<file path="src/rtl/rand_pkg.sv">
// rtl/rand_pkg.sv - shared width, state encoding and mask helper for rand_range_reducer
package rand_pkg;

  localparam int RAND_WIDTH = 13;

  typedef enum logic [1:0] {
    IDLE = 2'd0,
    DIV  = 2'd1,
    REJ  = 2'd2,
    DONE = 2'd3
  } rand_state_t;

  // Smallest all-ones mask covering n-1, so that (word & mask) spans at least [0, n-1].
  function automatic logic [RAND_WIDTH-1:0] ceil_pow2_mask(input logic [RAND_WIDTH-1:0] n);
    logic [RAND_WIDTH-1:0] m;
    m = '0;
    for (int i = 0; i < RAND_WIDTH; i++) begin
      if (m < (n - RAND_WIDTH'(1))) m = {m[RAND_WIDTH-2:0], 1'b1};
    end
    return m;
  endfunction

endpackage

</file>
<file path="src/rtl/rand_range_reducer_mod_step.sv">
// rtl/rand_range_reducer_mod_step.sv - one restoring-modulo iteration (shift, compare, subtract)
module mod_step #(
  parameter int WIDTH = 13
) (
  input  logic [WIDTH-1:0] i_rem,
  input  logic             i_bit,
  input  logic [WIDTH-1:0] i_divisor,
  output logic [WIDTH-1:0] o_rem
);

  // The shifted remainder needs WIDTH+1 bits: with a divisor >= 2^(WIDTH-1) the
  // previous remainder may already have its MSB set before the shift.
  logic [WIDTH:0] w_shift;
  logic [WIDTH:0] w_diff;

  assign w_shift = {i_rem, i_bit};
  assign w_diff  = w_shift - {1'b0, i_divisor};

  // Restore when the shifted value is below the divisor; either result fits in WIDTH bits.
  always_comb begin
    o_rem = w_shift[WIDTH-1:0];
    if (w_shift >= {1'b0, i_divisor}) o_rem = w_diff[WIDTH-1:0];
  end

endmodule

</file>
<file path="src/rtl/rand_range_reducer.sv">
// rtl/rand_range_reducer.sv - request/response reducer of the LFSR word into [0, N-1]; optional RAND_UNBIASED_EN rejection sampling
module rand_range_reducer
  import rand_pkg::*;
#(
  parameter int WIDTH     = RAND_WIDTH,
  parameter int MAX_RETRY = 4
) (
  input  logic             clk,
  input  logic             rst_n,
  input  logic [WIDTH-1:0] rand_in,
  input  logic [WIDTH-1:0] range_in,
  input  logic             req_valid,
  output logic             req_ready,
  output logic             rsp_valid,
  input  logic             rsp_ready,
  output logic [WIDTH-1:0] rsp_value,
  output logic             rsp_err
);

  localparam int CW = $clog2(WIDTH);

  rand_state_t      r_state;
  logic [WIDTH-1:0] r_dividend;
  logic [WIDTH-1:0] r_divisor;
  logic [WIDTH-1:0] r_rem;
  logic [CW-1:0]    r_cnt;
  logic             r_req_ready;
  logic             r_rsp_valid;
  logic [WIDTH-1:0] r_rsp_value;
  logic             r_rsp_err;
  logic [WIDTH-1:0] w_rem_next;

`ifdef RAND_UNBIASED_EN
  localparam int RW = $clog2(MAX_RETRY + 1);
  logic [WIDTH-1:0] r_mask;
  logic [RW-1:0]    r_retry;
  logic [WIDTH-1:0] w_sample;

  // Fresh LFSR word every rejection cycle, narrowed to the smallest covering power of two.
  assign w_sample = rand_in & r_mask;
`else
  logic w_unused_retry;
  assign w_unused_retry = (MAX_RETRY != 0);
`endif

  mod_step #(.WIDTH(WIDTH)) u_mod_step (
    .i_rem     (r_rem),
    .i_bit     (r_dividend[r_cnt]),
    .i_divisor (r_divisor),
    .o_rem     (w_rem_next)
  );

  assign req_ready = r_req_ready;
  assign rsp_valid = r_rsp_valid;
  assign rsp_value = r_rsp_value;
  assign rsp_err   = r_rsp_err;

  // Control FSM: accept one request, reduce it, hold the result until consumed.
  always_ff @(posedge clk or negedge rst_n) begin
    if (!rst_n) begin
      r_state     <= IDLE;
      r_dividend  <= '0;
      r_divisor   <= '0;
      r_rem       <= '0;
      r_cnt       <= '0;
      r_req_ready <= 1'b1;
      r_rsp_valid <= 1'b0;
      r_rsp_value <= '0;
      r_rsp_err   <= 1'b0;
`ifdef RAND_UNBIASED_EN
      r_mask      <= '0;
      r_retry     <= '0;
`endif
    end else begin
      case (r_state)
        IDLE: begin
          if (req_valid) begin
            r_dividend  <= rand_in;
            r_divisor   <= range_in;
            r_rem       <= '0;
            r_cnt       <= CW'(WIDTH - 1);
            r_req_ready <= 1'b0;
            if (range_in == '0) begin
              r_rsp_err <= 1'b1;
              r_state   <= DONE;
            end else begin
              r_rsp_err <= 1'b0;
`ifdef RAND_UNBIASED_EN
              r_mask    <= ceil_pow2_mask(range_in);
              r_retry   <= '0;
              r_state   <= REJ;
`else
              r_state   <= DIV;
`endif
            end
          end
        end
        DIV: begin
          r_rem <= w_rem_next;
          if (r_cnt == '0) r_state <= DONE;
          else             r_cnt   <= r_cnt - CW'(1);
        end
`ifdef RAND_UNBIASED_EN
        REJ: begin
          if (w_sample < r_divisor) begin
            r_rem   <= w_sample;
            r_state <= DONE;
          end else if (r_retry == RW'(MAX_RETRY - 1)) begin
            // Out of retries: fall back to modulo of the word seen this cycle.
            r_dividend <= rand_in;
            r_rem      <= '0;
            r_cnt      <= CW'(WIDTH - 1);
            r_state    <= DIV;
          end else begin
            r_retry <= r_retry + RW'(1);
          end
        end
`endif
        DONE: begin
          if (!r_rsp_valid) begin
            r_rsp_valid <= 1'b1;
            r_rsp_value <= r_rem;
          end else if (rsp_ready) begin
            r_rsp_valid <= 1'b0;
            r_req_ready <= 1'b1;
            r_state     <= IDLE;
          end
        end
        default: r_state <= IDLE;
      endcase
    end
  end

endmodule

</file>
<file path="config.mk">
export PLATFORM = asap7
export DESIGN_NAME = rand_range_reducer
export DESIGN_NICKNAME = d
export VERILOG_FILES = /design/src/rtl/rand_pkg.sv /design/src/rtl/rand_range_reducer_mod_step.sv /design/src/rtl/rand_range_reducer.sv
export SDC_FILE = /design/constraint.sdc
export NUM_CORES = 1
export LEC_CHECK = 0
export BUFFER_PORTS_ARGS = -buffer_cell BUFx2_ASAP7_75t_R
export CORE_MARGIN = 1
export CORE_UTILIZATION = 33
export CORNER = TC
export CTS_CLUSTER_DIAMETER = 25
export CTS_CLUSTER_SIZE = 28
export DETAILED_ROUTE_END_ITERATION = 8
export GPL_TIMING_DRIVEN = 0
export PLACE_DENSITY = 0.57
export SYNTH_ARGS = -nofsm -noshare
export SYNTH_HDL_FRONTEND = slang
export SYNTH_SLANG_ARGS = --single-unit
</file>
<file path="constraint.sdc">
# times in ps, capacitances in fF
create_clock -name clk -period 720 [get_ports clk]
set_input_delay 36 -clock clk [delete_from_list [all_inputs] [get_ports clk]]
set_output_delay 36 -clock clk [all_outputs]
set_load 2 [all_outputs]
</file>
<file path="asap7_excerpts/config.mk">
# Some lines of asap7/config.mk
# The design's config.mk overrides what is set with ?=.
export DONT_USE_CELLS          = *x1p*_ASAP7* *xp*_ASAP7*
export DONT_USE_CELLS          += SDF* ICG*
export IO_PLACER_H             ?= M4
export IO_PLACER_V             ?= M5
export PLACE_DENSITY ?= 0.60
export MIN_ROUTING_LAYER       ?= M2
export MIN_CLK_ROUTING_LAYER   ?= M4
export MAX_ROUTING_LAYER       ?= M7
</file>
<file path="asap7_excerpts/tech.lef">
# Some lines of asap7/lef/asap7_tech_1x_201209.lef
LAYER M1
  TYPE ROUTING ;
  DIRECTION VERTICAL ;
  PITCH 0.036 ;
  WIDTH 0.018 ;
END M1
LAYER M2
  TYPE ROUTING ;
  DIRECTION HORIZONTAL ;
  WIDTH 0.018 ;
  PITCH 0.045 0.036 ;
END M2
LAYER M3
  TYPE ROUTING ;
  DIRECTION VERTICAL ;
  PITCH 0.036 ;
  WIDTH 0.018 ;
END M3
LAYER M4
  TYPE ROUTING ;
  DIRECTION HORIZONTAL ;
  PITCH 0.048 ;
  WIDTH 0.024 ;
END M4
LAYER M5
  TYPE ROUTING ;
  DIRECTION VERTICAL ;
  PITCH 0.048 ;
  WIDTH 0.024 ;
END M5
LAYER M6
  TYPE ROUTING ;
  DIRECTION HORIZONTAL ;
  PITCH 0.064 ;
  WIDTH 0.032 ;
END M6
LAYER M7
  TYPE ROUTING ;
  DIRECTION VERTICAL ;
  PITCH 0.064 ;
  WIDTH 0.032 ;
  TYPE ROUTING ;
  DIRECTION VERTICAL ;
END M7
# Some lines of asap7/lef/asap7sc7p5t_28_R_1x_220121a.lef
SITE asap7sc7p5t
  CLASS CORE ;
  SIZE 0.054 BY 0.270 ;
END asap7sc7p5t
</file>
<file path="asap7_excerpts/setRC.tcl">
# Some lines of asap7/setRC.tcl
# Resistance in kohm and capacitance in fF, per um of wire. Final timing uses extracted values instead.
set_layer_rc -layer M2 -resistance 4.62311E-02 -capacitance 1.84542E-01
set_layer_rc -layer M3 -resistance 3.63251E-02 -capacitance 1.53955E-01
set_layer_rc -layer M4 -resistance 2.03083E-02 -capacitance 1.89434E-01
set_layer_rc -layer M5 -resistance 1.93005E-02 -capacitance 1.71593E-01
set_layer_rc -layer M6 -resistance 1.18619E-02 -capacitance 1.76146E-01
set_layer_rc -layer M7 -resistance 1.25311E-02 -capacitance 1.47030E-01
set_wire_rc -signal -resistance 3.23151E-02 -capacitance 1.73323E-01
set_wire_rc -clock -resistance 5.13971E-02 -capacitance 1.44549E-01
</file>
<file path="asap7_excerpts/cells.lib">
/* Parts of the Liberty data used for synthesis and timing (excerpt, values as in the source). It
   holds, for a selection of cell families, the type with the most instances after synthesis of the
   first run. Some cells of the worst setup path after synthesis of the first run are included.
   Delay tables are given for some arcs of that path, cut to the rows and columns near its slews and
   loads. Of an arc's conditions, only those that set its delay on the path are kept. Units and
   nominal conditions, the same in each file, are given once. Other cells, attributes and tables are
   omitted. */
/* asap7/lib/NLDM/asap7sc7p5t_AO_RVT_TT_nldm_211120.lib.gz */
library (asap7sc7p5t_AO_RVT_TT_nldm_211120) {
  delay_model : table_lookup;
  capacitive_load_unit (1,ff);
  leakage_power_unit : "1pW";
  time_unit : "1ps";
  voltage_unit : "1V";
  nom_temperature : 25;
  nom_voltage : 0.7;
  operating_conditions (PVT_0P7V_25C) {
    process : 1;
    temperature : 25;
    voltage : 0.7;
  }
  lu_table_template (delay_template_7x7_x1) {
    variable_1 : input_net_transition;
    variable_2 : total_output_net_capacitance;
  }
  cell (AO21x1_ASAP7_75t_R) {
    area : 0.08748;
    leakage_power () {
      value : 121.333;
    }
    pin (Y) {
      direction : output;
      function : "(A1 * A2) + (B)";
      max_capacitance : 46.08;
    }
    pin (A1) {
      direction : input;
      capacitance : 0.556025;
    }
    pin (A2) {
      direction : input;
      capacitance : 0.57002;
    }
    pin (B) {
      direction : input;
      capacitance : 0.570737;
    }
  }
  cell (AOI21x1_ASAP7_75t_R) {
    area : 0.11664;
    pin (Y) {
      direction : output;
      function : "(!A1 * !B) + (!A2 * !B)";
      max_capacitance : 23.04;
      timing () {
        related_pin : "B";
        timing_sense : negative_unate;
        timing_type : combinational;
        when : "(A1 * !A2)";
        cell_fall (delay_template_7x7_x1) {
          index_1 ("5, 10, 20");
          index_2 ("0.72, 1.44, 2.88");
          values ( \
            "6.61559, 8.50153, 12.1318", \
            "8.33107, 10.2108, 13.9394", \
            "10.8268, 13.32, 17.3159" \
          );
        }
      }
    }
    pin (A1) {
      direction : input;
      capacitance : 1.11252;
    }
    pin (A2) {
      direction : input;
      capacitance : 0.963289;
    }
    pin (B) {
      direction : input;
      capacitance : 1.13437;
    }
  }
}
/* asap7/lib/NLDM/asap7sc7p5t_INVBUF_RVT_TT_nldm_220122.lib.gz */
library (asap7sc7p5t_INVBUF_RVT_TT_nldm_211120) {
  lu_table_template (delay_template_7x7_x1) {
    variable_1 : input_net_transition;
    variable_2 : total_output_net_capacitance;
  }
  cell (BUFx2_ASAP7_75t_R) {
    area : 0.0729;
    pin (Y) {
      direction : output;
      function : "A";
      max_capacitance : 92.16;
      timing () {
        related_pin : "A";
        timing_sense : positive_unate;
        timing_type : combinational;
        cell_fall (delay_template_7x7_x1) {
          index_1 ("10, 20");
          index_2 ("2.88, 5.76");
          values ( \
            "23.2247, 28.4881", \
            "26.8191, 32.0155" \
          );
        }
      }
    }
    pin (A) {
      direction : input;
      capacitance : 0.534279;
    }
  }
  cell (INVx1_ASAP7_75t_R) {
    area : 0.04374;
    leakage_power () {
      value : 51.1588;
    }
    pin (Y) {
      direction : output;
      function : "!A";
      max_capacitance : 46.08;
    }
    pin (A) {
      direction : input;
      capacitance : 0.619928;
    }
  }
}
/* asap7/lib/NLDM/asap7sc7p5t_OA_RVT_TT_nldm_211120.lib.gz */
library (asap7sc7p5t_OA_RVT_TT_nldm_211120) {
  lu_table_template (delay_template_7x7_x1) {
    variable_1 : input_net_transition;
    variable_2 : total_output_net_capacitance;
  }
  cell (OAI21x1_ASAP7_75t_R) {
    area : 0.11664;
    pin (Y) {
      direction : output;
      function : "(!A1 * !A2) + (!B)";
      max_capacitance : 46.08;
      timing () {
        related_pin : "B";
        timing_sense : negative_unate;
        timing_type : combinational;
        when : "(!A1 * A2)";
        cell_rise (delay_template_7x7_x1) {
          index_1 ("10, 20");
          index_2 ("0.72, 1.44, 2.88");
          values ( \
            "7.60253, 9.22537, 12.1412", \
            "10.0604, 12.2765, 15.8883" \
          );
        }
      }
    }
    pin (A1) {
      direction : input;
      capacitance : 1.1124;
    }
    pin (A2) {
      direction : input;
      capacitance : 0.952497;
    }
    pin (B) {
      direction : input;
      capacitance : 1.25069;
    }
  }
}
/* asap7/lib/NLDM/asap7sc7p5t_SEQ_RVT_TT_nldm_220123.lib */
library (asap7sc7p5t_SEQ_RVT_TT_nldm_220123) {
  cell (DFFASRHQNx1_ASAP7_75t_R) {
    area : 0.37908;
    leakage_power () {
      value : 288.555;
    }
    pin (QN) {
      direction : output;
      function : "IQN";
      max_capacitance : 46.08;
    }
    pin (CLK) {
      direction : input;
      capacitance : 0.462899;
    }
    pin (D) {
      direction : input;
      capacitance : 0.561679;
    }
    pin (RESETN) {
      direction : input;
      capacitance : 0.73979;
    }
    pin (SETN) {
      direction : input;
      capacitance : 1.07945;
    }
    ff (IQN,IQNN) {
      clear : "!SETN";
      clocked_on : "CLK";
      next_state : "!D";
      preset : "!RESETN";
    }
  }
}
/* asap7/lib/NLDM/asap7sc7p5t_SIMPLE_RVT_TT_nldm_211120.lib.gz */
library (asap7sc7p5t_SIMPLE_RVT_TT_nldm_211120) {
  lu_table_template (delay_template_7x7_x1) {
    variable_1 : input_net_transition;
    variable_2 : total_output_net_capacitance;
  }
  cell (AND2x2_ASAP7_75t_R) {
    area : 0.08748;
    leakage_power () {
      value : 149.786;
    }
    pin (Y) {
      direction : output;
      function : "(A * B)";
      max_capacitance : 92.16;
    }
    pin (A) {
      direction : input;
      capacitance : 0.483326;
    }
    pin (B) {
      direction : input;
      capacitance : 0.526322;
    }
  }
  cell (FAx1_ASAP7_75t_R) {
    area : 0.20412;
    pin (CON) {
      direction : output;
      function : "(!A * !B) + (!A * !CI) + (!B * !CI)";
      max_capacitance : 46.08;
      timing () {
        related_pin : "CI";
        timing_sense : negative_unate;
        timing_type : combinational;
        when : "(!A * B)";
        cell_rise (delay_template_7x7_x1) {
          index_1 ("10, 20, 40");
          index_2 ("0.72, 1.44, 2.88");
          values ( \
            "20.0723, 25.8776, 37.3081", \
            "23.0903, 28.9828, 40.3977", \
            "29.4827, 35.5839, 47.0042" \
          );
        }
      }
    }
    pin (SN) {
      direction : output;
      function : "(A * B * !CI) + (A * !B * CI) + (!A * B * CI) + (!A * !B * !CI)";
      max_capacitance : 46.08;
    }
    pin (A) {
      direction : input;
      capacitance : 1.82696;
    }
    pin (B) {
      direction : input;
      capacitance : 1.99671;
    }
    pin (CI) {
      direction : input;
      capacitance : 1.49446;
    }
  }
  cell (NAND2x1_ASAP7_75t_R) {
    area : 0.08748;
    pin (Y) {
      direction : output;
      function : "(!A) + (!B)";
      max_capacitance : 46.08;
      timing () {
        related_pin : "B";
        timing_sense : negative_unate;
        timing_type : combinational;
        cell_fall (delay_template_7x7_x1) {
          index_1 ("5, 10, 20");
          index_2 ("0.72, 1.44");
          values ( \
            "6.5223, 8.65977", \
            "8.14373, 10.2745", \
            "10.2158, 13.1088" \
          );
        }
      }
    }
    pin (A) {
      direction : input;
      capacitance : 0.990183;
    }
    pin (B) {
      direction : input;
      capacitance : 0.990331;
    }
  }
}
</file>
Word-level counts from Yosys, hierarchy flattened
Index checks and enable logic that the tools add are counted.
{"block": "word_totals", "reg_bits": 61, "input_bits": 30, "output_inout_bits": 16, "word_cells": 53}
{"block": "classes", "n_reduce_logical": 11, "n_bitwise": 1, "eq_ne": 7, "magnitude_cmp": 2, "n_mux": 21, "add_sub_neg": 2}
{"cell": "$mux 13", "count": 2}
{"cell": "$pmux 13 s2", "count": 1}
{"cell": "$ge 14x13->1", "count": 1}
{"cell": "$logic_not 13->1", "count": 1}
{"cell": "$sub 13x13->13", "count": 1}
{"cell": "$mux 2", "count": 5}
{"cell": "$ne 2x2->1 const B", "count": 5}
{"cell": "$mux 4", "count": 2}
{"cell": "$pmux 4 s2", "count": 1}
{"cell": "$reduce_and 4->1", "count": 2}
{"cell": "$mux 1", "count": 7}
{"cell": "$pmux 2 s3", "count": 1}
{"cell": "$reduce_and 2->1", "count": 3}
{"cell": "$lt 4x5->1 const B", "count": 1}
{"cell": "$bmux 1 s4", "count": 1}
{"cell": "$logic_not 4->1", "count": 1}
{"cell": "$reduce_bool 2->1", "count": 2}
{"cell": "$sub 4x1->4 const B", "count": 1}
{"cell": "$reduce_and 3->1", "count": 1}
{"cell": "$eq 2x1->1 const B", "count": 1}
{"cell": "$eq 2x2->1 const B", "count": 1}
{"cell": "$logic_not 2->1", "count": 1}
{"cell": "$pmux 1 s2", "count": 1}
{"cell": "$not 1->1", "count": 1}

Depth between registers and ports, before layout
Gate-level depths: netlist of the first run.
{"block": "depth", "depth_word": 5, "ltp_mapped": 18, "depth_no_buf": 15}

Hierarchy
From an unflattened synthesis of the first run, not the netlist that was laid out.
{"block": "unflattened", "cells_unflattened": 435, "hier_area_um2": 58.684}
{"module": "rand_range_reducer", "seq_area_each_um2": 23.124, "area_per_inst_um2": 41.159, "instances": 1, "cells_each": 275}
{"module": "mod_step", "seq_area_each_um2": 0.000, "area_per_inst_um2": 17.525, "instances": 1, "cells_each": 160}

Worst setup path after synthesis of the first run
OpenSTA, ideal clock, no wires.
{"block": "synth_timing", "path_kind": "register -> register", "start": "register r_cnt[0]", "end": "register r_rem[11]", "path_stages_with_launch": 19, "path_buffers": 3, "setup_ps": 18.8, "required_ps": 701.2, "setup_slack_ps": 147.8, "period_less_slack_ps": 572.2, "t_arrival_ps": 553.4, "path_cell_list": "DFFASRHQNx1 BUFx6f NAND2x1 OA211x2 OR3x1 OA211x2 OR3x1 OR2x2 FAx1 MAJx2 MAJx2 OA221x2 AOI21x1 OA33x2 BUFx2 BUFx3 OR3x1 OAI21x1 OR3x1"}
{"block": "synth_between", "elab_chain_cells": 5, "word_cells_on_any_way": 6, "cone_classes": "1 x add/sub; 1 x order compare; 4 x mux"}
{"item": "start, declared", "line": "rand_range_reducer.sv:26", "rtl": "logic [CW-1:0] r_cnt;"}
{"item": "start signal, assigned", "line": "rand_range_reducer.sv:81", "rtl": "r_cnt <= CW'(WIDTH - 1);"}
{"item": "start signal, assigned", "line": "rand_range_reducer.sv:101", "rtl": "else r_cnt <= r_cnt - CW'(1);"}
{"item": "$bmux 1 s4 *", "line": "rand_range_reducer.sv:48", "rtl": ".i_bit (r_dividend[r_cnt]),"}
{"item": "$mux 1 (not written as such) *", "line": "rand_range_reducer.sv:48"}
{"item": "$sub 13x13->13 or $ge 14x13->1 (tied branches)", "line": "rand_range_reducer_mod_step.sv:17, rand_range_reducer_mod_step.sv:22"}
{"item": "$mux 13 *", "line": "rand_range_reducer_mod_step.sv:22", "rtl": "if (w_shift >= {1'b0, i_divisor}) o_rem = w_diff[WIDTH-1:0];"}
{"item": "$pmux 13 s2 *", "line": "rand_range_reducer.sv:75", "rtl": "case (r_state)"}
{"item": "end signal, assigned", "line": "rand_range_reducer.sv:99", "rtl": "r_rem <= w_rem_next;"}
{"item": "end, declared", "line": "rand_range_reducer.sv:25", "rtl": "logic [WIDTH-1:0] r_rem;"}
Mark *: on every way between the ends. The rest lies on a longest branch, timed or not. The select of a mux whose other input is x is not followed.
A chain may end at the register's enable or synchronous reset.

Worst setup path in the final report of the first run
{"block": "layout_timing", "start": "register r_cnt[2]", "end": "register r_rem[11]"}
Same word-level chain as after synthesis.

The excerpt's cells in the synthesized netlist of the first run
{"cell_type": "DFFASRHQNx1", "count": 61, "area_um2": 23.124}
{"cell_type": "AO21x1", "count": 55, "area_um2": 4.811}
{"cell_type": "INVx1", "count": 55, "area_um2": 2.406}
{"cell_type": "AND2x2", "count": 29, "area_um2": 2.537}
{"cell_type": "NAND2x1", "count": 19, "area_um2": 1.662}
{"cell_type": "BUFx2", "count": 15, "area_um2": 1.094}
{"cell_type": "OAI21x1", "count": 10, "area_um2": 1.166}
{"cell_type": "AOI21x1", "count": 4, "area_um2": 0.467}
{"cell_type": "FAx1", "count": 1, "area_um2": 0.204}
{"cell_type": "other types (28)", "count": 149, "area_um2": 17.219}
{"cell_type": "total", "count": 398, "area_um2": 54.690}

Worst setup path after synthesis of the first run, arc by arc
OpenSTA, ideal clock, no wires.
{"block": "synth_launch", "path_kind": "register -> register", "launch_clock_arrival_ps": 0.0}
{"cell_type": "DFFASRHQNx1", "arc": "CLK to QN", "edge_in_out": "rise to rise", "input_transition_ps": 0.0, "fanout": 3, "output_load_fF": 2.81, "cell_delay_ps": 62.9, "out_arrival_ps": 62.9}
{"cell_type": "BUFx6f", "arc": "A to Y", "edge_in_out": "rise to rise", "input_transition_ps": 38.7, "fanout": 10, "output_load_fF": 6.24, "cell_delay_ps": 27.2, "out_arrival_ps": 90.1}
{"cell_type": "NAND2x1", "arc": "B to Y", "edge_in_out": "rise to fall", "input_transition_ps": 14.3, "fanout": 1, "output_load_fF": 0.40, "cell_delay_ps": 7.9, "out_arrival_ps": 98.0}
{"cell_type": "OA211x2", "arc": "C to Y", "edge_in_out": "fall to fall", "input_transition_ps": 9.1, "fanout": 1, "output_load_fF": 0.55, "cell_delay_ps": 35.8, "out_arrival_ps": 133.8}
{"cell_type": "OR3x1", "arc": "B to Y", "edge_in_out": "fall to fall", "input_transition_ps": 12.5, "fanout": 1, "output_load_fF": 0.40, "cell_delay_ps": 27.6, "out_arrival_ps": 161.4}
{"cell_type": "OA211x2", "arc": "C to Y", "edge_in_out": "fall to fall", "input_transition_ps": 9.8, "fanout": 5, "output_load_fF": 3.15, "cell_delay_ps": 43.3, "out_arrival_ps": 204.7}
{"cell_type": "OR3x1", "arc": "A to Y", "edge_in_out": "fall to fall", "input_transition_ps": 21.4, "fanout": 3, "output_load_fF": 2.30, "cell_delay_ps": 37.2, "out_arrival_ps": 241.8}
{"cell_type": "OR2x2", "arc": "B to Y", "edge_in_out": "fall to fall", "input_transition_ps": 22.4, "fanout": 1, "output_load_fF": 1.49, "cell_delay_ps": 28.2, "out_arrival_ps": 270.0}
{"cell_type": "FAx1", "arc": "CI to CON", "edge_in_out": "fall to rise", "input_transition_ps": 11.8, "fanout": 2, "output_load_fF": 1.90, "cell_delay_ps": 30.1, "out_arrival_ps": 300.1}
{"cell_type": "MAJx2", "arc": "C to Y", "edge_in_out": "rise to rise", "input_transition_ps": 56.2, "fanout": 1, "output_load_fF": 0.96, "cell_delay_ps": 32.4, "out_arrival_ps": 332.5}
{"cell_type": "MAJx2", "arc": "C to Y", "edge_in_out": "rise to rise", "input_transition_ps": 11.2, "fanout": 3, "output_load_fF": 2.40, "cell_delay_ps": 27.2, "out_arrival_ps": 359.7}
{"cell_type": "OA221x2", "arc": "B2 to Y", "edge_in_out": "rise to rise", "input_transition_ps": 17.0, "fanout": 3, "output_load_fF": 3.03, "cell_delay_ps": 28.1, "out_arrival_ps": 387.8}
{"cell_type": "AOI21x1", "arc": "B to Y", "edge_in_out": "rise to fall", "input_transition_ps": 18.7, "fanout": 2, "output_load_fF": 1.14, "cell_delay_ps": 11.9, "out_arrival_ps": 399.7}
{"cell_type": "OA33x2", "arc": "B1 to Y", "edge_in_out": "fall to fall", "input_transition_ps": 13.9, "fanout": 1, "output_load_fF": 0.53, "cell_delay_ps": 36.2, "out_arrival_ps": 435.9}
{"cell_type": "BUFx2", "arc": "A to Y", "edge_in_out": "fall to fall", "input_transition_ps": 13.7, "fanout": 7, "output_load_fF": 4.43, "cell_delay_ps": 27.4, "out_arrival_ps": 463.2}
{"cell_type": "BUFx3", "arc": "A to Y", "edge_in_out": "fall to fall", "input_transition_ps": 19.4, "fanout": 10, "output_load_fF": 7.04, "cell_delay_ps": 29.2, "out_arrival_ps": 492.4}
{"cell_type": "OR3x1", "arc": "C to Y", "edge_in_out": "fall to fall", "input_transition_ps": 20.3, "fanout": 1, "output_load_fF": 1.25, "cell_delay_ps": 33.9, "out_arrival_ps": 526.3}
{"cell_type": "OAI21x1", "arc": "B to Y", "edge_in_out": "fall to rise", "input_transition_ps": 16.4, "fanout": 1, "output_load_fF": 0.54, "cell_delay_ps": 8.7, "out_arrival_ps": 535.0}
{"cell_type": "OR3x1", "arc": "C to Y", "edge_in_out": "rise to rise", "input_transition_ps": 19.8, "fanout": 1, "output_load_fF": 0.56, "cell_delay_ps": 18.4, "out_arrival_ps": 553.4}
{"block": "synth_path_end", "t_arrival_ps": 553.4, "required_ps": 701.2, "setup_slack_ps": 147.8}

==> results of run 1 <==
logic make-up (layout without fill, tap and decap cells):
family | count (synthesis) | in the layout | synth area share [%]
flip-flops | 61 | 61 | 42.28
XOR/XNOR | 13 | 13 | 3.839
AND/OR/NAND/NOR | 113 | 113 | 19.83
AO/OA/AOI/OAI | 122 | 122 | 23.30
buffers and inverters | 76 | 148 | 7.625
adder cells (fa/ha/maj) | 12 | 12 | 3.039
other | 1 | 61 | 0.07998
through the flow:
stage          hold WS, ps  cells  area [um2]  worst slack, ps  total power, uW
4_1_cts              2.045    623       65.89            108.5            785.3
2_1_floorplan        9.332    458       57.31            147.8            637.8
5_1_grt              4.224    624       65.96            88.76            814.1
3_3_place_gp         60.57    597       63.34            113.3            702.4
3_5_place_dp         60.69    597       63.34            112.8            707.1
6_report             9.273    624       65.96            105.1            781.2
path summary, 6_finish.rpt:
| check | startpoint | end | slack, ps | cells after the start |
|---|---|---|---|---|
| min in group asynchronous | rst_n | r_rem[10] | 25 | 1 |
| worst max register to register | r_cnt[2] | r_rem[11] | 105 | 17 |
| worst max-delay path | r_cnt[2] | r_rem[11] | 105 | 17 |
| worst min-delay path | rand_in[12] | r_dividend[12] | 9 | 3 |
| max in group asynchronous | rst_n | req_ready | 572 | 1 |
| worst min register to register | req_ready | req_ready | 69 | 2 |
layout by cell type, fill, tap and decap left out, types with 2 or more instances in the layout:
cell                     instances
XOR2x2_ASAP7_75t_R               2
NOR2x1_ASAP7_75t_R              14
AO21x1_ASAP7_75t_R              55
OR2x2_ASAP7_75t_R                7
BUFx3_ASAP7_75t_R                2
NAND2x1_ASAP7_75t_R             19
OR3x1_ASAP7_75t_R               18
INVx1_ASAP7_75t_R               55
BUFx6f_ASAP7_75t_R               3
OA21x2_ASAP7_75t_R              21
TIEHIx1_ASAP7_75t_R             61
AOI22x1_ASAP7_75t_R              2
AO32x1_ASAP7_75t_R              14
BUFx10_ASAP7_75t_R               3
AND4x1_ASAP7_75t_R               2
NAND3x1_ASAP7_75t_R              9
XNOR2x2_ASAP7_75t_R             10
BUFx2_ASAP7_75t_R               75
OA211x2_ASAP7_75t_R             12
AOI21x1_ASAP7_75t_R              4
DFFASRHQNx1_ASAP7_75t_R         61
MAJx2_ASAP7_75t_R               10
OR5x1_ASAP7_75t_R                3
AND3x1_ASAP7_75t_R               5
OAI21x1_ASAP7_75t_R             10
BUFx4_ASAP7_75t_R                9
AND2x2_ASAP7_75t_R              29
OR4x1_ASAP7_75t_R                4
layer usage:
| layer | vias to the layer above | track usage, % | share of wire, % | wire length, um |
|---|---|---|---|---|
| M4 | 22 | 2.538 | 7.8 | 93 |
| M6 | 0 | 0 | 0 | 0 |
| M1 | 1553 | - | - | - |
| M3 | 167 | 12.94 | 48 | 567 |
| M2 | 2251 | 15.52 | 43 | 506 |
| M7 | - | 0 | 0 | 0 |
| M5 | 0 | 1.596 | 1.4 | 17 |
final cells by class:
| class | instances | area (um2) |
|---|---|---|
| Clock buffer | 14 | 1.677 |
| Tie cell | 61 | 2.668 |
| Sequential cell | 61 | 23.12 |
| Inverter | 56 | 2.464 |
| Multi-Input combinational cell | 260 | 27.35 |
| Timing Repair Buffer | 58 | 4.228 |
| Buffer | 20 | 1.706 |
| Fill cell | 843 | 96.45 |
| Tap cell | 94 | 2.741 |
critical path: stages, from the launching register on:
cell and delay (ps):
DFFASRHQNx1_ASAP7_75t_R 76, INVx1_ASAP7_75t_R 29, OA211x2_ASAP7_75t_R 43, OR3x1_ASAP7_75t_R 28
OA211x2_ASAP7_75t_R 46, OR3x1_ASAP7_75t_R 40, OR2x2_ASAP7_75t_R 29, FAx1_ASAP7_75t_R 32
MAJx2_ASAP7_75t_R 34, MAJx2_ASAP7_75t_R 29, OA221x2_ASAP7_75t_R 30, AOI21x1_ASAP7_75t_R 14
OA33x2_ASAP7_75t_R 37, BUFx2_ASAP7_75t_R 30, BUFx3_ASAP7_75t_R 34, OR3x1_ASAP7_75t_R 35
OAI21x1_ASAP7_75t_R 9, OR3x1_ASAP7_75t_R 19
state kept, by name (all words and copies together), names as in the netlist:
signal / count
r_cnt: 4
r_dividend: 13
r_divisor: 13
r_rem: 13
r_state: 2
req_ready: 1
rsp_err: 1
rsp_valid: 1
rsp_value: 13
what timing repair did:
item	4_1_cts	5_1_grt
hold endpoints to repair	12	1
hold buffers	12	1
endpoints found under the setup margin	0	0
setup buffers	0	0
gates resized for setup	0	0
power by group through the flow:
stage / logic, uW / registers, uW / clock network (uW)
floorplan: 428 / 210 / 0
global placement: 487 / 215 / 0
detailed placement: 491 / 216 / 0
CTS: 493 / 214 / 79.0
global route: 515 / 217 / 82.0
finish: 491 / 213 / 77.5
==> impl_results.rst, run 1 <==
.. list-table::
   :header-rows: 1

   * - Metric
     - Value
   * - Number of warnings issued by yosys
     - 1
   * - H-Tree Level Count
     - 3
   * - Data arrival, critical path
     - 661 ps
   * - TritonCTS Buffers
     - 9
   * - Final HPWL from detailed placement
     - 909.4 um
   * - Top cells by count, synth
     - DFFASRHQNx1_ASAP7_75t_R, AO21x1_ASAP7_75t_R, INVx1_ASAP7_75t_R
   * - Fin Setup TNS
     - 0 ps
   * - Y dimension of the die
     - 14.87 um
   * - Outcome
     - finished clean
   * - I/O Buffers
     - 45
   * - Worst slew margin relative to its limit
     - 10.53%
   * - Largest cells by area after synthesis
     - DFFASRHQNx1_ASAP7_75t_R, AO21x1_ASAP7_75t_R, AND2x2_ASAP7_75t_R, INVx1_ASAP7_75t_R, OA21x2_ASAP7_75t_R
   * - Class of the tightest hold or removal check
     - in -> reg
   * - Final critical delay including setup and external delays
     - 614.9 ps
   * - Post-synth ARST share
     - 100.0%
   * - Post-synthesis cell type with the largest combined area
     - DFFASRHQNx1_ASAP7_75t_R
   * - Num Clock Sinks
     - 61
   * - Part of the power in registers
     - 27.3%
   * - Clock root buffer master
     - BUFx4_ASAP7_75t_R
   * - Type of element capturing the critical path
     - register
   * - Total routed wirelength
     - 1.185 mm
   * - I/O pins
     - 46
   * - Share of post-route cells with drive strength above 1
     - 35.85%
   * - RSZ-0062 raised after global routing
     - false
   * - Critical Path RT
     - 766 ps
   * - Internal power
     - 463.3 uW
   * - Remaining antenna violation count after routing
     - 0
   * - CP Launch Type
     - register
   * - Number of iterations in the first detailed-routing pass
     - 2
   * - Cells after synthesis
     - 398
   * - Wire length of the first global-routing pass
     - 1.875 mm
   * - CTS tree
     - built
   * - Placeable Area
     - 162.4 um2
   * - Final hold violation count
     - 0
   * - Crit-path max FO
     - 10
   * - Number of failing setup endpoints in the final timing report
     - 0
   * - Routability cong.
     - 0.5180
   * - Share of total power consumed by net switching
     - 40.69%
   * - Fin nets
     - 558
   * - Clock-pin transition on the worst setup and hold timing paths
     - 20 ps
   * - Total number of vias
     - 3993
   * - Final Max Slew Viols
     - 0
   * - Max-capacitance violation count
     - 0
   * - Largest net degree at the start of global routing
     - 62
   * - Global-route congestion overflow total
     - 0
   * - Standard-cell rows
     - 47
   * - Most instantiated flip-flop cell in the synthesis netlist
     - DFFASRHQNx1_ASAP7_75t_R
   * - P per Cell Area
     - 11840 mW/mm2
   * - Synthesis-to-layout area growth
     - 20.61%
   * - Vias in the first global route
     - 3706
   * - Average footprint of a synthesized cell
     - 0.1374 um2
   * - Synth Register Bits
     - 61
   * - Highest attainable clock frequency
     - 1626 MHz
   * - Cell leakage power
     - 0.04274 uW
   * - Area share of the largest cell type after synthesis
     - 42.28%
   * - Post-synthesis cell area
     - 54.69 um2
   * - Clock Latency Late Sink
     - 62 ps
   * - X dimension of the die
     - 14.87 um
   * - Antenna diodes
     - 0
   * - Residual DRC count
     - 0
   * - Worst Tran Pin Value
     - 286.3 ps
   * - Period Utilization, post-route
     - 85.40%
   * - Share of the core filled with cells
     - 40.61%
   * - Global-route usage over all layers
     - 6.679%
   * - Worst setup path category
     - reg -> reg
   * - Wire per inst
     - 1.899 um
   * - Sequential area share after synthesis
     - 42.28%
   * - Number of DRC markers in iteration 0
     - 102
   * - Share of total power in the clock network
     - 9.9%
   * - Vias per Instance
     - 6.399
   * - Max clock buf depth
     - 2
   * - Switching power summed over all nets
     - 317.9 uW
   * - Unique cell type count in the Yosys netlist
     - 37
   * - Top-count cell post-synth
     - DFFASRHQNx1_ASAP7_75t_R
   * - Maximum clock skew at final layout
     - 4.222 ps
   * - Max VDD drop
     - 2.316 mV
   * - Total die area
     - 221.2 um2
   * - Initial core utilization
     - 33.67%
   * - Comb power frac
     - 62.8%
No activity file was read; power rests on OpenSTA's default activity.
==> run 2: changes to the inputs <==
--- a/config.mk
+++ b/config.mk
@@ -16,4 +16,6 @@
 export PLACE_DENSITY = 0.57
 export SYNTH_ARGS = -nofsm -noshare
 export SYNTH_HDL_FRONTEND = slang
+export SYNTH_HIERARCHICAL = 1
+export SYNTH_MINIMUM_KEEP_SIZE = 0
 export SYNTH_SLANG_ARGS = --single-unit
==> run 2 against run 1 <==
Die area up 6.3%. Design area rose by 6.3%. Clock-buffer cell count shrank 2. Fmax rose by 9.5%. Highest routed layer unchanged. Largest power group unchanged. Critical path type unchanged.
==> impl_results.rst, run 2 <==
.. list-table::
   :header-rows: 1

   * - Metric
     - Value
   * - Outcome
     - finished clean
   * - I/O pins
     - 46
   * - Initial core utilization
     - 33.39%
   * - Area share of the largest cell type after synthesis
     - 39.40%
   * - Number of DRC markers in iteration 0
     - 94
   * - Placeable Area
     - 175.7 um2
   * - Worst setup endpoint
     - r_rem[3]
   * - Critical Path RT
     - 765 ps
   * - Average footprint of a synthesized cell
     - 0.1349 um2
   * - M2 track utilization from global routing
     - 13.96%
   * - Adder and majority cell fraction of the synthesized area
     - 2.360%
   * - M4 track utilization from global routing
     - 2.515%
   * - Count of cells along the worst register-to-register path
     - 17
   * - CP dominant cell by count
     - INVx1_ASAP7_75t_R
   * - Wire per inst
     - 1.635 um
   * - Commonest cells after routing, fill and taps aside
     - INVx1_ASAP7_75t_R, BUFx2_ASAP7_75t_R, DFFASRHQNx1_ASAP7_75t_R, TIEHIx1_ASAP7_75t_R, AO21x1_ASAP7_75t_R
   * - Worst flop-to-flop path startpoint
     - r_cnt[0]
   * - XOR/XNOR share of the synthesized area
     - 7.702%
   * - Clock-pin transition on the worst setup and hold timing paths
     - 23 ps
   * - Post-synthesis cell type with the largest combined area
     - DFFASRHQNx1_ASAP7_75t_R
   * - Standard-cell rows
     - 49
   * - WP buf/inv
     - 5
   * - Routability cong.
     - 0.5411
   * - Final hold violation count
     - 0
   * - Critical path's largest stage delay
     - 74 ps
   * - Most instantiated flip-flop cell in the synthesis netlist
     - DFFASRHQNx1_ASAP7_75t_R
   * - Y dimension of the die
     - 15.34 um
   * - Type of element capturing the critical path
     - register
   * - Residual DRC count
     - 0
   * - Cells after synthesis
     - 435
   * - Remaining antenna violation count after routing
     - 0
   * - Largest net degree at the start of global routing
     - 62
   * - Crit path from
     - r_cnt[0]
   * - Total routed wirelength
     - 1.087 mm
   * - Compound-cell area share of the yosys netlist
     - 22.96%
   * - Number of failing setup endpoints in the final timing report
     - 0
   * - Sequential area share after synthesis
     - 39.40%
   * - Clock root buffer master
     - BUFx4_ASAP7_75t_R
   * - Series of cell instances along the critical path
     - BUFx6f -> INVx1 -> AOI21x1 -> OR3x1 -> AO33x2 -> INVx1 -> AND2x2 -> FAx1 -> INVx1 -> MAJx2 -> AO211x2 -> AO21x1 -> AO31x2 -> BUFx6f -> NOR2x1 -> XNOR2x2 -> AO32x1
   * - End of the worst register-to-register path
     - r_rem[3]
   * - Global-route usage over all layers
     - 5.994%
   * - Critical Path Slowest Stage Cell
     - DFFASRHQNx1_ASAP7_75t_R
   * - Post-synthesis cell area
     - 58.68 um2
   * - Top-count cell post-synth
     - INVx1_ASAP7_75t_R
   * - Num Clock Sinks
     - 61
   * - Final HPWL from detailed placement
     - 859.7 um
   * - Worst setup path category
     - reg -> reg
   * - Final cell count without fillers
     - 665
   * - P per Cell Area
     - 12490 mW/mm2
   * - M3 routing resource usage after global routing
     - 11.13%
   * - Crit-path max FO
     - 10
   * - Max-capacitance violation count
     - 0
   * - Max clock buf depth
     - 2
   * - Final critical delay including setup and external delays
     - 561.4 ps
   * - Largest cells by area after synthesis
     - DFFASRHQNx1_ASAP7_75t_R, AO21x1_ASAP7_75t_R, XNOR2x2_ASAP7_75t_R, INVx1_ASAP7_75t_R, AND2x2_ASAP7_75t_R
   * - H-Tree Level Count
     - 3
   * - Fin Setup TNS
     - 0 ps
   * - Cell leakage power
     - 0.04606 uW
   * - Instance area at placement
     - 67.45 um2
   * - Worst Tran Pin Value
     - 270.2 ps
   * - Main combinational cell family by area after synthesis
     - compound AO/OA/AOI/OAI gates
   * - Period Utilization, post-route
     - 77.97%
   * - Vias in the first global route
     - 3883
   * - Maximum clock skew at final layout
     - 4.493 ps
   * - Class of the tightest hold or removal check
     - in -> reg
   * - Unique cell type count in the Yosys netlist
     - 42
   * - I/O Buffers
     - 45
   * - Total die area
     - 235.2 um2
   * - CP Launch Type
     - register
   * - Wire length of the first global-routing pass
     - 1.787 mm
   * - RSZ-0062 raised after global routing
     - false
   * - Post-Place Cells
     - 638
   * - PostCTS Resize Cnt
     - 0
   * - CTS tree
     - built
   * - Fin nets
     - 593
   * - Most used routing layer in global routing
     - M2
   * - Instance count on the critical path
     - 17
   * - Total number of vias
     - 4049
   * - Vias per Instance
     - 6.089
   * - Highest attainable clock frequency
     - 1781 MHz
   * - TritonCTS Buffers
     - 9
   * - X dimension of the die
     - 15.34 um
   * - Final Max Slew Viols
     - 0
   * - Synthesis-to-layout area growth
     - 19.43%
   * - Number of iterations in the first detailed-routing pass
     - 4
   * - Number of warnings issued by yosys
     - 33
   * - Family with the most delay on the worst path
     - compound AO/OA/AOI/OAI gates
   * - Synth Register Bits
     - 61
   * - Post-Layout Inst Area
     - 70.09 um2
   * - Antenna diodes
     - 0
   * - Top cells by count, synth
     - INVx1_ASAP7_75t_R, DFFASRHQNx1_ASAP7_75t_R, AO21x1_ASAP7_75t_R
   * - Minimum setup slack among reg-to-reg paths
     - 159 ps
   * - Share of post-route cells with drive strength above 1
     - 35.10%
   * - Most common cell after layout, fill and taps aside
     - INVx1_ASAP7_75t_R
   * - Post-synth ARST share
     - 100.0%
   * - Worst slew margin relative to its limit
     - 15.56%
   * - Hold Worst Slack
     - 4.001 ps
   * - Global-route congestion overflow total
     - 0
   * - Clock Latency Late Sink
     - 64 ps
   * - Data arrival, critical path
     - 606 ps
   * - Max VDD drop
     - 2.722 mV
   * - Post-synthesis share of cell area spent on and, or, nand and nor gates
     - 17.57%
## run 2: power by group
part	switching [uW]	internal, uW
combinational	288	309
sequential	23.7	174
clock	39.5	41.1
total	351	524
## run 2: worst min path at each step
stage	from	endpoint	slack, ps	cells past startpoint
2_1_floorplan	rst_n	req_ready	9	0
3_3_place_gp	rsp_err	rsp_err	57	1
3_5_place_dp	rsp_err	rsp_err	58	1
4_1_cts	rsp_ready	r_state[0]	3	3
5_1_grt	rand_in[5]	r_dividend[5]	0.9	3
6_report	rsp_ready	r_state[0]	4	3
## run 2: kinds of logic (layout without fill, tap and decap cells)
logic type,after synthesis,count (layout)
compound gates,123,123
xor+xnor,28,28
fa+ha+maj,10,10
buf+inv,100,172
flops,61,61
other cells,1,61
simple gates,112,112
## run 2: cell type report
class                           instances  area (um2)
Multi-Input combinational cell        273       29.68
Clock inverter                          4      0.3353
Timing Repair Buffer                   56       4.082
Sequential cell                        61       23.12
Clock buffer                           12       1.502
Inverter                               82       3.776
Buffer                                 18       2.056
Tie cell                               61       2.668
Fill cell                             900       105.7
Tap cell                               98       2.858
## run 2: per-layer routing
layer | vias to the layer above | wire (um)
M4 | 27 | 80
M3 | 151 | 499
M6 | 0 | 0
M7 | - | 0
M5 | 0 | 27
M1 | 1642 | -
M2 | 2229 | 480
## run 2: worst register-to-register path, stage delays in order, from the launching register on
cell and delay (ps):
DFFASRHQNx1_ASAP7_75t_R 74, BUFx6f_ASAP7_75t_R 30, INVx1_ASAP7_75t_R 27, AOI21x1_ASAP7_75t_R 14, OR3x1_ASAP7_75t_R 30, AO33x2_ASAP7_75t_R 39, INVx1_ASAP7_75t_R 24, AND2x2_ASAP7_75t_R 28
FAx1_ASAP7_75t_R 29, INVx1_ASAP7_75t_R 20, MAJx2_ASAP7_75t_R 28, AO211x2_ASAP7_75t_R 32, AO21x1_ASAP7_75t_R 29, AO31x2_ASAP7_75t_R 39, BUFx6f_ASAP7_75t_R 31, NOR2x1_ASAP7_75t_R 16
XNOR2x2_ASAP7_75t_R 29, AO32x1_ASAP7_75t_R 24
## run 2: per-stage QoR
step | utilization (%) | total power, uW | setup slack [ps]
final | 39.88 | 875.6 | 158.6
after global routing | 39.88 | 913.9 | 134.6
after CTS | 39.88 | 879.8 | 158.3
after detailed placement | 38.38 | 798.8 | 162.3
after global placement | 38.38 | 792.7 | 163.3
after floorplan | - | 730.6 | 195.8
## run 2: repair_timing
action	in CTS	in global routing
hold buffers	11	0
endpoints found under the hold margin	11	0
setup buffers	0	0
